`src/rtl/scoreboard_reg_file.sv`:
```
// -----------------------------------------------------------------------------
// scoreboard_reg_file
//   Architectural register file with a counting scoreboard. Each register has
//   a small pending-write counter, so several writers can be in flight to the
//   same destination at once. Sits between decode (issue/read) and writeback.
//   Reads are combinational. A flush clears every pending counter on a
//   pipeline redirect.
//
// Optional feature macro: WB_BYPASS_EN
//   Defined   : a same-cycle writeback to a read address is forwarded onto
//               rs_data. rs_busy drops early when that writeback retires the
//               last pending writer.
//   Undefined : rs_data shows array contents only. rs_busy follows the
//               counter alone.
//
// Ports
//   clk          clock, all state updates on posedge
//   reset_n      synchronous reset, active low
//   stackptr     reset value loaded into x[SP_INDEX]
//   rs_addr      packed read addresses, port i at [i*ADDR_WIDTH +: ADDR_WIDTH]
//   rs_data      packed read data, same packing
//   rs_busy      per read port: source has pending writer(s)
//   raw_hazard   OR of rs_busy
//   issue_valid  decode schedules a write to issue_addr
//   issue_addr   destination being scheduled
//   issue_ready  issue_addr counter not saturated (x0 always ready)
//   wb_valid     writeback writes wb_data to wb_addr
//   wb_addr      writeback destination
//   wb_data      writeback data
//   wb_done      registered pulse: a non-x0 write happened last cycle
//   flush        clear all pending counters
//   sb_error     sticky: writeback to a register whose counter was 0
//   dbg_busy     per-register (counter != 0) mask
// -----------------------------------------------------------------------------
module scoreboard_reg_file #(
  parameter int ADDR_WIDTH = 5,
  parameter int DATA_WIDTH = 64,
  parameter int NUM_READ   = 2,
  parameter int CNT_WIDTH  = 2,
  parameter int SP_INDEX   = 2
) (
  input  logic                             clk,
  input  logic                             reset_n,
  input  logic [DATA_WIDTH-1:0]            stackptr,
  input  logic [NUM_READ*ADDR_WIDTH-1:0]   rs_addr,
  output logic [NUM_READ*DATA_WIDTH-1:0]   rs_data,
  output logic [NUM_READ-1:0]              rs_busy,
  output logic                             raw_hazard,
  input  logic                             issue_valid,
  input  logic [ADDR_WIDTH-1:0]            issue_addr,
  output logic                             issue_ready,
  input  logic                             wb_valid,
  input  logic [ADDR_WIDTH-1:0]            wb_addr,
  input  logic [DATA_WIDTH-1:0]            wb_data,
  output logic                             wb_done,
  input  logic                             flush,
  output logic                             sb_error,
  output logic [(2**ADDR_WIDTH)-1:0]       dbg_busy
);

  localparam int NUM_REGS = 2 ** ADDR_WIDTH;
  localparam logic [CNT_WIDTH-1:0] CNT_MAX = {CNT_WIDTH{1'b1}};
  localparam logic [CNT_WIDTH-1:0] CNT_ONE = {{(CNT_WIDTH-1){1'b0}}, 1'b1};

  logic [DATA_WIDTH-1:0] r_regs [NUM_REGS];
  logic [CNT_WIDTH-1:0]  r_cnt  [NUM_REGS];
  logic                  r_wb_done;
  logic                  r_sb_error;

  logic [CNT_WIDTH-1:0]  w_cnt_nxt [NUM_REGS];
  logic                  w_issue_acc;
  logic                  w_wb_act;
  logic                  w_same_reg;
  logic                  w_sb_err_set;

  // Issue acceptance, writeback activity and the error condition.
  always_comb begin
    issue_ready  = (issue_addr == {ADDR_WIDTH{1'b0}}) || (r_cnt[issue_addr] != CNT_MAX);
    // Issue to x0 is accepted but tracks nothing, so it is not counted here.
    w_issue_acc  = issue_valid && issue_ready && (issue_addr != {ADDR_WIDTH{1'b0}});
    w_wb_act     = wb_valid && (wb_addr != {ADDR_WIDTH{1'b0}});
    // Same register scheduled and retired together: net counter change is zero.
    w_same_reg   = w_issue_acc && w_wb_act && (issue_addr == wb_addr);
    w_sb_err_set = w_wb_act && (r_cnt[wb_addr] == {CNT_WIDTH{1'b0}}) && !flush && !w_same_reg;
  end

  // Next-state for every pending-write counter. Flush overrides issue and WB.
  always_comb begin
    for (int i = 0; i < NUM_REGS; i++) begin
      w_cnt_nxt[i] = r_cnt[i];
      if (flush) begin
        w_cnt_nxt[i] = {CNT_WIDTH{1'b0}};
      end else if (w_same_reg) begin
        w_cnt_nxt[i] = r_cnt[i];
      end else if (w_issue_acc && (issue_addr == ADDR_WIDTH'(i))) begin
        w_cnt_nxt[i] = r_cnt[i] + CNT_ONE;
      end else if (w_wb_act && (wb_addr == ADDR_WIDTH'(i)) && (r_cnt[i] != {CNT_WIDTH{1'b0}})) begin
        // A WB to a zero counter saturates at 0 instead of wrapping.
        w_cnt_nxt[i] = r_cnt[i] - CNT_ONE;
      end else begin
        w_cnt_nxt[i] = r_cnt[i];
      end
    end
  end

  // Combinational read ports, with optional same-cycle writeback forwarding.
  always_comb begin
    rs_data = {(NUM_READ*DATA_WIDTH){1'b0}};
    rs_busy = {NUM_READ{1'b0}};
    for (int p = 0; p < NUM_READ; p++) begin
      if (rs_addr[p*ADDR_WIDTH +: ADDR_WIDTH] == {ADDR_WIDTH{1'b0}}) begin
        rs_data[p*DATA_WIDTH +: DATA_WIDTH] = {DATA_WIDTH{1'b0}};
        rs_busy[p] = 1'b0;
      end else begin
        rs_data[p*DATA_WIDTH +: DATA_WIDTH] = r_regs[rs_addr[p*ADDR_WIDTH +: ADDR_WIDTH]];
        rs_busy[p] = (r_cnt[rs_addr[p*ADDR_WIDTH +: ADDR_WIDTH]] != {CNT_WIDTH{1'b0}});
`ifdef WB_BYPASS_EN
        if (w_wb_act && (wb_addr == rs_addr[p*ADDR_WIDTH +: ADDR_WIDTH])) begin
          rs_data[p*DATA_WIDTH +: DATA_WIDTH] = wb_data;
          // The retiring writeback is the last outstanding writer.
          if (r_cnt[wb_addr] == CNT_ONE) begin
            rs_busy[p] = 1'b0;
          end else begin
            rs_busy[p] = (r_cnt[wb_addr] != {CNT_WIDTH{1'b0}});
          end
        end else begin
          rs_busy[p] = (r_cnt[rs_addr[p*ADDR_WIDTH +: ADDR_WIDTH]] != {CNT_WIDTH{1'b0}});
        end
`endif
      end
    end
    raw_hazard = |rs_busy;
  end

  // Per-register busy mask. x0 is never busy.
  always_comb begin
    dbg_busy = {NUM_REGS{1'b0}};
    for (int i = 1; i < NUM_REGS; i++) begin
      dbg_busy[i] = (r_cnt[i] != {CNT_WIDTH{1'b0}});
    end
  end

  // Register array, counters and status flags.
  always_ff @(posedge clk) begin
    if (!reset_n) begin
      for (int i = 0; i < NUM_REGS; i++) begin
        r_regs[i] <= (i == SP_INDEX) ? stackptr : {DATA_WIDTH{1'b0}};
        r_cnt[i]  <= {CNT_WIDTH{1'b0}};
      end
      r_wb_done  <= 1'b0;
      r_sb_error <= 1'b0;
    end else begin
      for (int i = 0; i < NUM_REGS; i++) begin
        r_cnt[i] <= w_cnt_nxt[i];
      end
      // The data write happens even on a flush cycle.
      if (w_wb_act) begin
        r_regs[wb_addr] <= wb_data;
      end
      r_wb_done <= w_wb_act;
      if (w_sb_err_set) begin
        r_sb_error <= 1'b1;
      end
    end
  end

  assign wb_done  = r_wb_done;
  assign sb_error = r_sb_error;

endmodule

```
`config.mk`:
```
export PLATFORM = ihp-sg13g2
export DESIGN_NAME = scoreboard_reg_file
export DESIGN_NICKNAME = d
export VERILOG_FILES = /design/src/rtl/scoreboard_reg_file.sv
export SDC_FILE = /design/constraint.sdc
export NUM_CORES = 2
export LEC_CHECK = 0
export BUFFER_PORTS_ARGS = -buffer_cell sg13g2_buf_4
export CELL_PAD_IN_SITES_DETAIL_PLACEMENT = 0
export CELL_PAD_IN_SITES_GLOBAL_PLACEMENT = 1
export CORE_MARGIN = 25
export CORE_UTILIZATION = 33
export CTS_BUF_LIST = sg13g2_buf_4
export DETAILED_ROUTE_END_ITERATION = 6
export GPL_TIMING_DRIVEN = 0
export PLACE_DENSITY_LB_ADDON = 0.2
export SLEW_MARGIN = 20
export SYNTH_ARGS = -nofsm -noshare
export SYNTH_HDL_FRONTEND = slang
export SYNTH_SLANG_ARGS = --single-unit
```
`constraint.sdc`:
```
create_clock -name clk -period 1.4 [get_ports clk]
set_input_delay 0.07 -clock clk [delete_from_list [all_inputs] [get_ports clk]]
set_output_delay 0.07 -clock clk [all_outputs]
set_load 0.02 [all_outputs]
```
`ihp-sg13g2_excerpts/config.mk`:
```
# Excerpt of ihp-sg13g2/config.mk
# The design's config.mk overrides what is set with ?=.
export DONT_USE_CELLS += \
sg13g2_lgcp_1 \
sg13g2_sighold \
sg13g2_slgcp_1 \
sg13g2_dfrbp_2
export IO_PLACER_V ?= Metal2
export IO_PLACER_H ?= Metal3
export MIN_ROUTING_LAYER    ?= Metal2
export MAX_ROUTING_LAYER    ?= Metal5
```
`ihp-sg13g2_excerpts/tech.lef`:
```
# Excerpt of ihp-sg13g2/lef/sg13g2_tech.lef
LAYER Metal2
  TYPE ROUTING ;
  DIRECTION VERTICAL ;
  PITCH 0.48 ;
  WIDTH 0.20 ;
END Metal2
LAYER Metal3
  TYPE ROUTING ;
  DIRECTION HORIZONTAL ;
  PITCH 0.42 ;
  WIDTH 0.20 ;
END Metal3
LAYER Metal4
  TYPE ROUTING ;
  DIRECTION VERTICAL ;
  PITCH 0.48 ;
  WIDTH 0.20 ;
END Metal4
LAYER Metal5
  TYPE ROUTING ;
  DIRECTION HORIZONTAL ;
  PITCH 0.42 ;
  WIDTH 0.20 ;
END Metal5
# Excerpt of ihp-sg13g2/lef/sg13g2_stdcell.lef
SITE CoreSite
  CLASS CORE ;
  SIZE 0.48 BY 3.78 ;
END CoreSite
```
`ihp-sg13g2_excerpts/setRC.tcl`:
```
# Excerpt of ihp-sg13g2/setRC.tcl
# Resistance in kohm and capacitance in pF, per um of wire. Final timing uses extracted values instead.
set_layer_rc -layer Metal2 -resistance 2.53519E-03 -capacitance 1.69121E-04
set_layer_rc -layer Metal3 -resistance 1.54329E-03 -capacitance 1.82832E-04
set_layer_rc -layer Metal4 -resistance 6.31424E-04 -capacitance 1.66454E-04
set_layer_rc -layer Metal5 -resistance 6.84051E-04 -capacitance 8.57431E-05
set_wire_rc -signal -resistance 2.07259E-03 -capacitance 1.73072E-04
set_wire_rc -clock -resistance 2.48603E-03 -capacitance 1.44812E-04
```
`ihp-sg13g2_excerpts/cells.lib`:
```
/* An excerpt, not the whole library; the values are those that the flow read. Cells: for some kinds
   of gate, the type with the most instances after synthesis. It also covers part of the worst setup
   path after synthesis. Some of that path's arcs have their delay table, in full. Of an arc's
   conditions, only those that set its delay on the path are kept. Further tables are examples, with
   their first few index points only. Everything else is left out. */
/* ihp-sg13g2/lib/sg13g2_stdcell_typ_1p20V_25C.lib */
library (sg13g2_stdcell_typ_1p20V_25C) {
  delay_model : table_lookup;
  capacitive_load_unit (1,pf);
  leakage_power_unit : "1pW";
  time_unit : "1ns";
  voltage_unit : "1V";
  nom_temperature : 25;
  nom_voltage : 1.2;
  operating_conditions (sg13g2_stdcell_typ_1p20V_25C) {
    process : 1;
    temperature : 25;
    voltage : 1.2;
  }
  lu_table_template (TIMING_DELAY_7x7ds1) {
    variable_1 : input_net_transition;
    variable_2 : total_output_net_capacitance;
  }
  power_lut_template (passive_POWER_7x1ds1) {
    variable_1 : input_transition_time;
  }
  cell (sg13g2_a21oi_1) {
    area : 9.072;
    pin (Y) {
      direction : "output";
      function : "!((A1*A2)+B1)";
      timing () {
        related_pin : "A1";
        timing_sense : negative_unate;
        timing_type : combinational;
        cell_rise (TIMING_DELAY_7x7ds1) {
          index_1 ("0.0186, 0.0966, 0.174, 0.3294, 0.6408, 1.263, 2.5074");
          index_2 ("0.001, 0.0234, 0.039, 0.0648, 0.108, 0.18, 0.3");
          values ( \
            "0.0469102, 0.178703, 0.268736, 0.417645, 0.666346, 1.08112, 1.77306", \
            "0.0726478, 0.211162, 0.301619, 0.450773, 0.700058, 1.11469, 1.80719", \
            "0.0867366, 0.238452, 0.33006, 0.479457, 0.728737, 1.14493, 1.8359", \
            "0.104241, 0.286579, 0.384197, 0.536899, 0.787412, 1.20277, 1.8944", \
            "0.123357, 0.362764, 0.476565, 0.644055, 0.90416, 1.32262, 2.015", \
            "0.142695, 0.469674, 0.613915, 0.814119, 1.10644, 1.5496, 2.25152", \
            "0.167298, 0.610371, 0.806202, 1.06678, 1.42268, 1.93598, 2.69387" \
          );
        }
      }
    }
    pin (A1) {
      direction : "input";
      capacitance : 0.00301392;
    }
    pin (A2) {
      direction : "input";
      capacitance : 0.00304949;
    }
    pin (B1) {
      direction : "input";
      capacitance : 0.00287829;
    }
  }
  cell (sg13g2_buf_16) {
    area : 45.36;
    pin (X) {
      direction : "output";
      function : "A";
      timing () {
        related_pin : "A";
        timing_sense : positive_unate;
        timing_type : combinational;
        cell_fall (TIMING_DELAY_7x7ds1) {
          index_1 ("0.0186, 0.0966, 0.174, 0.3294, 0.6408, 1.263, 2.5074");
          index_2 ("0.001, 0.3744, 0.624, 1.0368, 1.728, 2.88, 4.8");
          values ( \
            "0.0631229, 0.12956, 0.165312, 0.223308, 0.320019, 0.480939, 0.749005", \
            "0.100157, 0.167888, 0.203552, 0.261638, 0.358405, 0.519348, 0.78702", \
            "0.124746, 0.194519, 0.230303, 0.288416, 0.385101, 0.546034, 0.813954", \
            "0.160312, 0.234926, 0.270804, 0.328902, 0.425571, 0.586231, 0.854067", \
            "0.208986, 0.292811, 0.329244, 0.386726, 0.482565, 0.643289, 0.910704", \
            "0.26891, 0.367907, 0.406347, 0.464199, 0.560185, 0.719694, 0.985989", \
            "0.346639, 0.465055, 0.50836, 0.569306, 0.66554, 0.826143, 1.0922" \
          );
        }
      }
    }
    pin (A) {
      direction : "input";
      capacitance : 0.0170499;
    }
  }
  cell (sg13g2_dfrbpq_1) {
    area : 48.9888;
    cell_leakage_power : 510.516;
    pin (Q) {
      direction : "output";
      function : "IQ";
    }
    pin (CLK) {
      direction : "input";
      capacitance : 0.00276968;
      internal_power () {
        rise_power (passive_POWER_7x1ds1) {
          index_1 ("0.0186, 0.0966");
          values ( \
            "0.0110468, 0.0106605" \
          );
        }
      }
    }
    pin (D) {
      direction : "input";
      capacitance : 0.00141962;
    }
    pin (RESET_B) {
      direction : "input";
      capacitance : 0.00508666;
    }
    ff (IQ,IQN) {
      clear : "RESET_B'";
      clocked_on : "CLK";
      next_state : "D";
    }
  }
  cell (sg13g2_mux4_1) {
    area : 38.1024;
    pin (X) {
      direction : "output";
      function : "(A0*(!S0*!S1))+(A1*(S0*!S1))+(A2*(!S0*S1))+(A3*(S0*S1))";
      timing () {
        related_pin : "S0";
        timing_sense : negative_unate;
        timing_type : combinational;
        when : "(A2 * !A3 * S1)";
        cell_fall (TIMING_DELAY_7x7ds1) {
          index_1 ("0.0186, 0.0966, 0.174, 0.3294, 0.6408, 1.263, 2.5074");
          index_2 ("0.001, 0.0234, 0.039, 0.0648, 0.108, 0.18, 0.3");
          values ( \
            "0.194835, 0.275779, 0.316005, 0.376246, 0.473544, 0.633285, 0.898353", \
            "0.234428, 0.315231, 0.355565, 0.416041, 0.513167, 0.672991, 0.938279", \
            "0.259685, 0.3404, 0.380296, 0.440952, 0.538142, 0.697789, 0.963171", \
            "0.296848, 0.377372, 0.417106, 0.477745, 0.574825, 0.734406, 0.999884", \
            "0.352369, 0.433161, 0.472763, 0.533236, 0.630368, 0.789764, 1.05485", \
            "0.432988, 0.514317, 0.554269, 0.61458, 0.711835, 0.871289, 1.13639", \
            "0.545097, 0.628162, 0.66899, 0.729649, 0.827378, 0.987331, 1.25271" \
          );
        }
      }
    }
    pin (A0) {
      direction : "input";
      capacitance : 0.0027824;
    }
    pin (A1) {
      direction : "input";
      capacitance : 0.00275974;
    }
    pin (A2) {
      direction : "input";
      capacitance : 0.00278105;
    }
    pin (A3) {
      direction : "input";
      capacitance : 0.00284281;
    }
    pin (S0) {
      direction : "input";
      capacitance : 0.00824878;
    }
    pin (S1) {
      direction : "input";
      capacitance : 0.00501805;
    }
  }
  cell (sg13g2_nand2_1) {
    area : 7.2576;
    cell_leakage_power : 81.2456;
    pin (Y) {
      direction : "output";
      function : "!(A*B)";
    }
    pin (A) {
      direction : "input";
      capacitance : 0.00288593;
    }
    pin (B) {
      direction : "input";
      capacitance : 0.00297812;
    }
  }
  cell (sg13g2_o21ai_1) {
    area : 9.072;
    cell_leakage_power : 126.64;
    pin (Y) {
      direction : "output";
      function : "!((A1+A2)*B1)";
    }
    pin (A1) {
      direction : "input";
      capacitance : 0.00337155;
    }
    pin (A2) {
      direction : "input";
      capacitance : 0.0033406;
    }
    pin (B1) {
      direction : "input";
      capacitance : 0.00320963;
    }
  }
}
```
## The excerpt's cells in the synthesized netlist

Instances and area:

| cell type | number | area (sq um) |
|---|---|---|
| nand2_1 | 2,475 | 17,962.6 |
| dfrbpq_1 | 2,048 | 100,329.1 |
| o21ai_1 | 1,299 | 11,784.5 |
| mux4_1 | 1,162 | 44,275.0 |
| a21oi_1 | 1,107 | 10,042.7 |
| buf_16 | 3 | 136.1 |
| other types (32) | 3,627 | 34,364.6 |
| total | 11,721 | 218,894.5 |

## Cell delays on the worst setup path before layout

OpenSTA, ideal clock, no wires.

| launch | value |
|---|---|
| path type | input to register |
| input arrival | 0.0700 ns |

Arc by arc:

| cell type | arc | edge in and out | input slew (ns) | load capacitance (pF) | cell delay (ns) |
|---|---|---|---|---|---|
| buf_8 | A to X | rise to rise | 0.0000 | 0.0359 | 0.0605 |
| buf_16 | A to X | rise to rise | 0.0304 | 0.0923 | 0.0798 |
| buf_4 | A to X | rise to rise | 0.0371 | 0.0448 | 0.1166 |
| mux4_1 | S0 to X | rise to fall | 0.0611 | 0.0030 | 0.2235 |
| a22oi_1 | B2 to Y | fall to rise | 0.0384 | 0.0032 | 0.0688 |
| a22oi_1 | A2 to Y | rise to fall | 0.0677 | 0.0036 | 0.0787 |
| buf_4 | A to X | fall to fall | 0.0555 | 0.0324 | 0.1020 |
| or3_2 | A to X | fall to fall | 0.0402 | 0.0084 | 0.1894 |
| buf_8 | A to X | fall to fall | 0.0496 | 0.0372 | 0.0906 |
| buf_16 | A to X | fall to fall | 0.0303 | 0.0602 | 0.0793 |
| buf_16 | A to X | fall to fall | 0.0275 | 0.0291 | 0.0724 |
| a21o_1 | A1 to X | fall to fall | 0.0217 | 0.0030 | 0.0990 |
| a21oi_1 | A1 to Y | fall to rise | 0.0279 | 0.0014 | 0.0524 |

| at the end point | value |
|---|---|
| data arrival time | 1.3830 ns |
| data required time | 1.2738 ns |
| setup slack | -0.1092 ns |

==> flow_summary.yaml <==
run_status:
  status: "complete, but fails checks"
  violations: "negative hold slack, max-fanout violations, negative setup slack"
clocking:
  cts_tree: "done"
  htree_levels: 6
  root_buffer: "buf_4"
  clkTransAtPathRegs_ps: 40
  clk_latency_ps: 970
  cts.sinks: 2048
  cts-buffers-inserted: 477
  clockBufferDepth: 4
critical_path:
  crit_path_max_fanout: 8
  end_kind: "primary output"
  crit_path_start_kind: "input port"
  crit_type: "in -> out"
  r2r_slack_ps: -580
  cp.arrival_ps: 2590
  required_ps: 1330
detailed_routing:
  drt_wl_total_um: 1190000
  ant_nets: 0
  drc_errors: 0
  avgViaCountPerCell: 7.37
  first_pass_iters: 5
  first_iter_violations: 16500
  via_count: 122000
  wl_per_cell_um: 71.8
timing:
  rsz0062_at_grt: "yes"
  hold_slack_ps: -104
  max_freq_ghz: 0.376
  relSlewSlack: 0.623
  tightest_slew_ps: 945
  drv_fanout: 19
  finalSetupViolCount: 2132
  fin_ws_ps: -1260
  finalHoldViolations: 7
  skew_ps: 57.1
  period_minus_slack_ps: 2660
  fin_crit_sh: 1.90
  slew_violations: 0
die:
  pin_count: 319
  core_sq_um: 661000
  start_util: 0.331
  rows: 215
  die_x_um: 864
  n_tap_cell: 0
  dieArea_sq_um: 747000
  die_h_um: 864
placed_design:
  placed_cell_area_sq_um: 246000
  place_congestion: 0.579
  dp_hpwl_um: 991000
  portBuffers: 232
  dp_cells: 15100
synthesis:
  netlist.top_cell.by_area: "dfrbpq_1"
  avgSynthCellArea_sq_um: 18.7
  synth-seq-area-share: 0.458
  yosys_warnings: 1
  synth_area_leaders: "dfrbpq_1, mux4_1, nand2_1"
  synth_seq_cells: 2048
  ys_types: 38
  netlist_area_sq_um: 219000
  synthesis.instances: 11700
  yosysTopAreaCellShare: 0.458
power:
  p_leak_nw: 25600
  ir_drop_v: 0.0188
  p_per_area_nw_per_um2: 472
  p_total_mw: 129
global_routing:
  track_usage: 0.196
  grt_remaining_overflow: 0
  grt_pass1_vias: 109000
  grt_max_degree: 17
  antenna_found_initial: 75
  grt_pass1_wl_um: 1450000
finish:
  syn_to_final_growth_pct: 24.9
  drive_gt1_frac: 0.162
  design_area_sq_um: 273000
  instances_no_fill: 16600
  fin_util: 0.413
  fin_nets: 16400
job:
  cap_violations: 0
min_path:
  min_path_type: "in -> reg"
-- synthesized netlist by cell type --
cell type and count:
inv_2 2, and4_1 1, a21oi_1 1107, nor3_1 28
tielo 1, buf_16 3, inv_1 321, and2_1 337
buf_8 37, or3_1 11, nor2_2 2, or2_1 23
nand3_1 159, buf_2 468, nor2_1 564, buf_1 799
buf_4 100, nand2_2 1, nor4_2 2, nor2b_1 88
a21o_1 28, and3_1 2, mux4_1 1162, nor4_1 37
nand4_1 10, tiehi 1, nand2_1 2475, nand3b_1 3
a22oi_1 196, or3_2 1, xnor2_1 1, a221oi_1 26
dfrbpq_1 2048, mux2_1 354, o21ai_1 1299, xor2_1 3
nor3_2 2, nand2b_1 19
-- report_power, final --
| group | switching [mW] | total (mW) | internal (mW) |
|---|---|---|---|
| logic | 10.2 | 16.6 | 6.37 |
| registers | 0.425 | 79.9 | 79.5 |
| clock network | 18.5 | 32.6 | 14.1 |
-- kinds of logic (layout without fill, tap and decap cells) --
group | after synthesis | in the layout | synth area share
buf+inv | 1730 | 4478 | 0.0652
flops | 2048 | 2048 | 0.458
other cells | 2 | 2140 | 0.0000663
simple gates | 3765 | 3765 | 0.132
compound gates | 2656 | 2656 | 0.113
xor+xnor | 4 | 4 | 0.000265
mux | 1516 | 1516 | 0.232
-- repair_timing --
| action | in CTS | in global routing |
|---|---|---|
| hold endpoints to repair | 2039 | 286 |
| setup buffers | 199 | 179 |
| gates resized for setup | 1557 | 621 |
| cloned | 0 | 0 |
| hold buffers | 358 | 18 |
| pin swaps | 174 | 118 |
| endpoints found under the setup margin | 1641 | 2141 |
-- placed cells by master, fill, tap and decap left out, drive strengths merged, types with 3 or more instances in the layout --
cell type	netlist	routed
buf	1407	3556
nand2	2476	2476
tiehi	1	2048
dfrbpq	2048	2048
o21ai	1299	1299
mux4	1162	1162
a21oi	1107	1107
nor2	566	566
inv	323	553
dlygate4sd3	0	367
mux2	354	354
and2	337	337
a22oi	196	196
nand3	159	159
antennanp	0	91
nor2b	88	88
nor4	39	39
nor3	30	30
a21o	28	28
a221oi	26	26
or2	23	23
nand2b	19	19
or3	12	12
nand4	10	10
nand3b	3	3
xor2	3	3
-- path summary, 6_finish.rpt --
check        depth (start not counted)                   endpoint                      start
min reg2reg                          2      sb_error$_SDFFE_PN0P_      sb_error$_SDFFE_PN0P_
min                                  8   r_cnt[5][1]$_SDFFE_PP0P_              issue_addr[2]
max                                 11                rs_data[97]                 rs_addr[5]
max reg2reg                         17  r_cnt[23][0]$_SDFFE_PP0P_  r_cnt[15][1]$_SDFFE_PP0P_
-- worst max-delay path: stages --
cell and delay (ps):
buf_2 90, buf_2 190, buf_2 200, buf_4 220, buf_4 210, buf_4 270
mux4_1 300, mux4_1 300, a22oi_1 490, inv_1 110, buf_4 110
-- through the flow --
| stage | worst slack (ps) | TNS (ps) |
|---|---|---|
| 3_3_place_gp | -2070 | -1555580 |
| 6_report | -1260 | -807400 |
| 5_1_grt | -1400 | -537820 |
| 3_5_place_dp | -3620 | -3104450 |
| 4_1_cts | -1250 | -838790 |
| 2_1_floorplan | -75.2 | -863 |
-- area by class of cell --
type	instances	area [sq um]
fillers	40700	388000
multi-input cells	7941	105000
flip-flops and latches	2048	101000
repair buffers	2064	26500
tie cells	2049	14900
plain buffers	1344	14600
clock buffers	517	7500
inverters	323	1970
clock inverters	230	1350
diodes	91	495
-- metal layers --
metal / vias up / wire, um / track usage
Metal1: 51600 / - / -
Metal2: 60700 / 464000 / 0.390
Metal5: - / 30200 / 0.0156
Metal3: 8976 / 542000 / 0.327
Metal4: 1019 / 156000 / 0.0578
-- registers in the layout (all words and copies together), names as in the netlist --
signal / flops
r_cnt: 62
sb_error: 1
r_regs: 1984
wb_done: 1
Power figures use the tool's default switching activity.
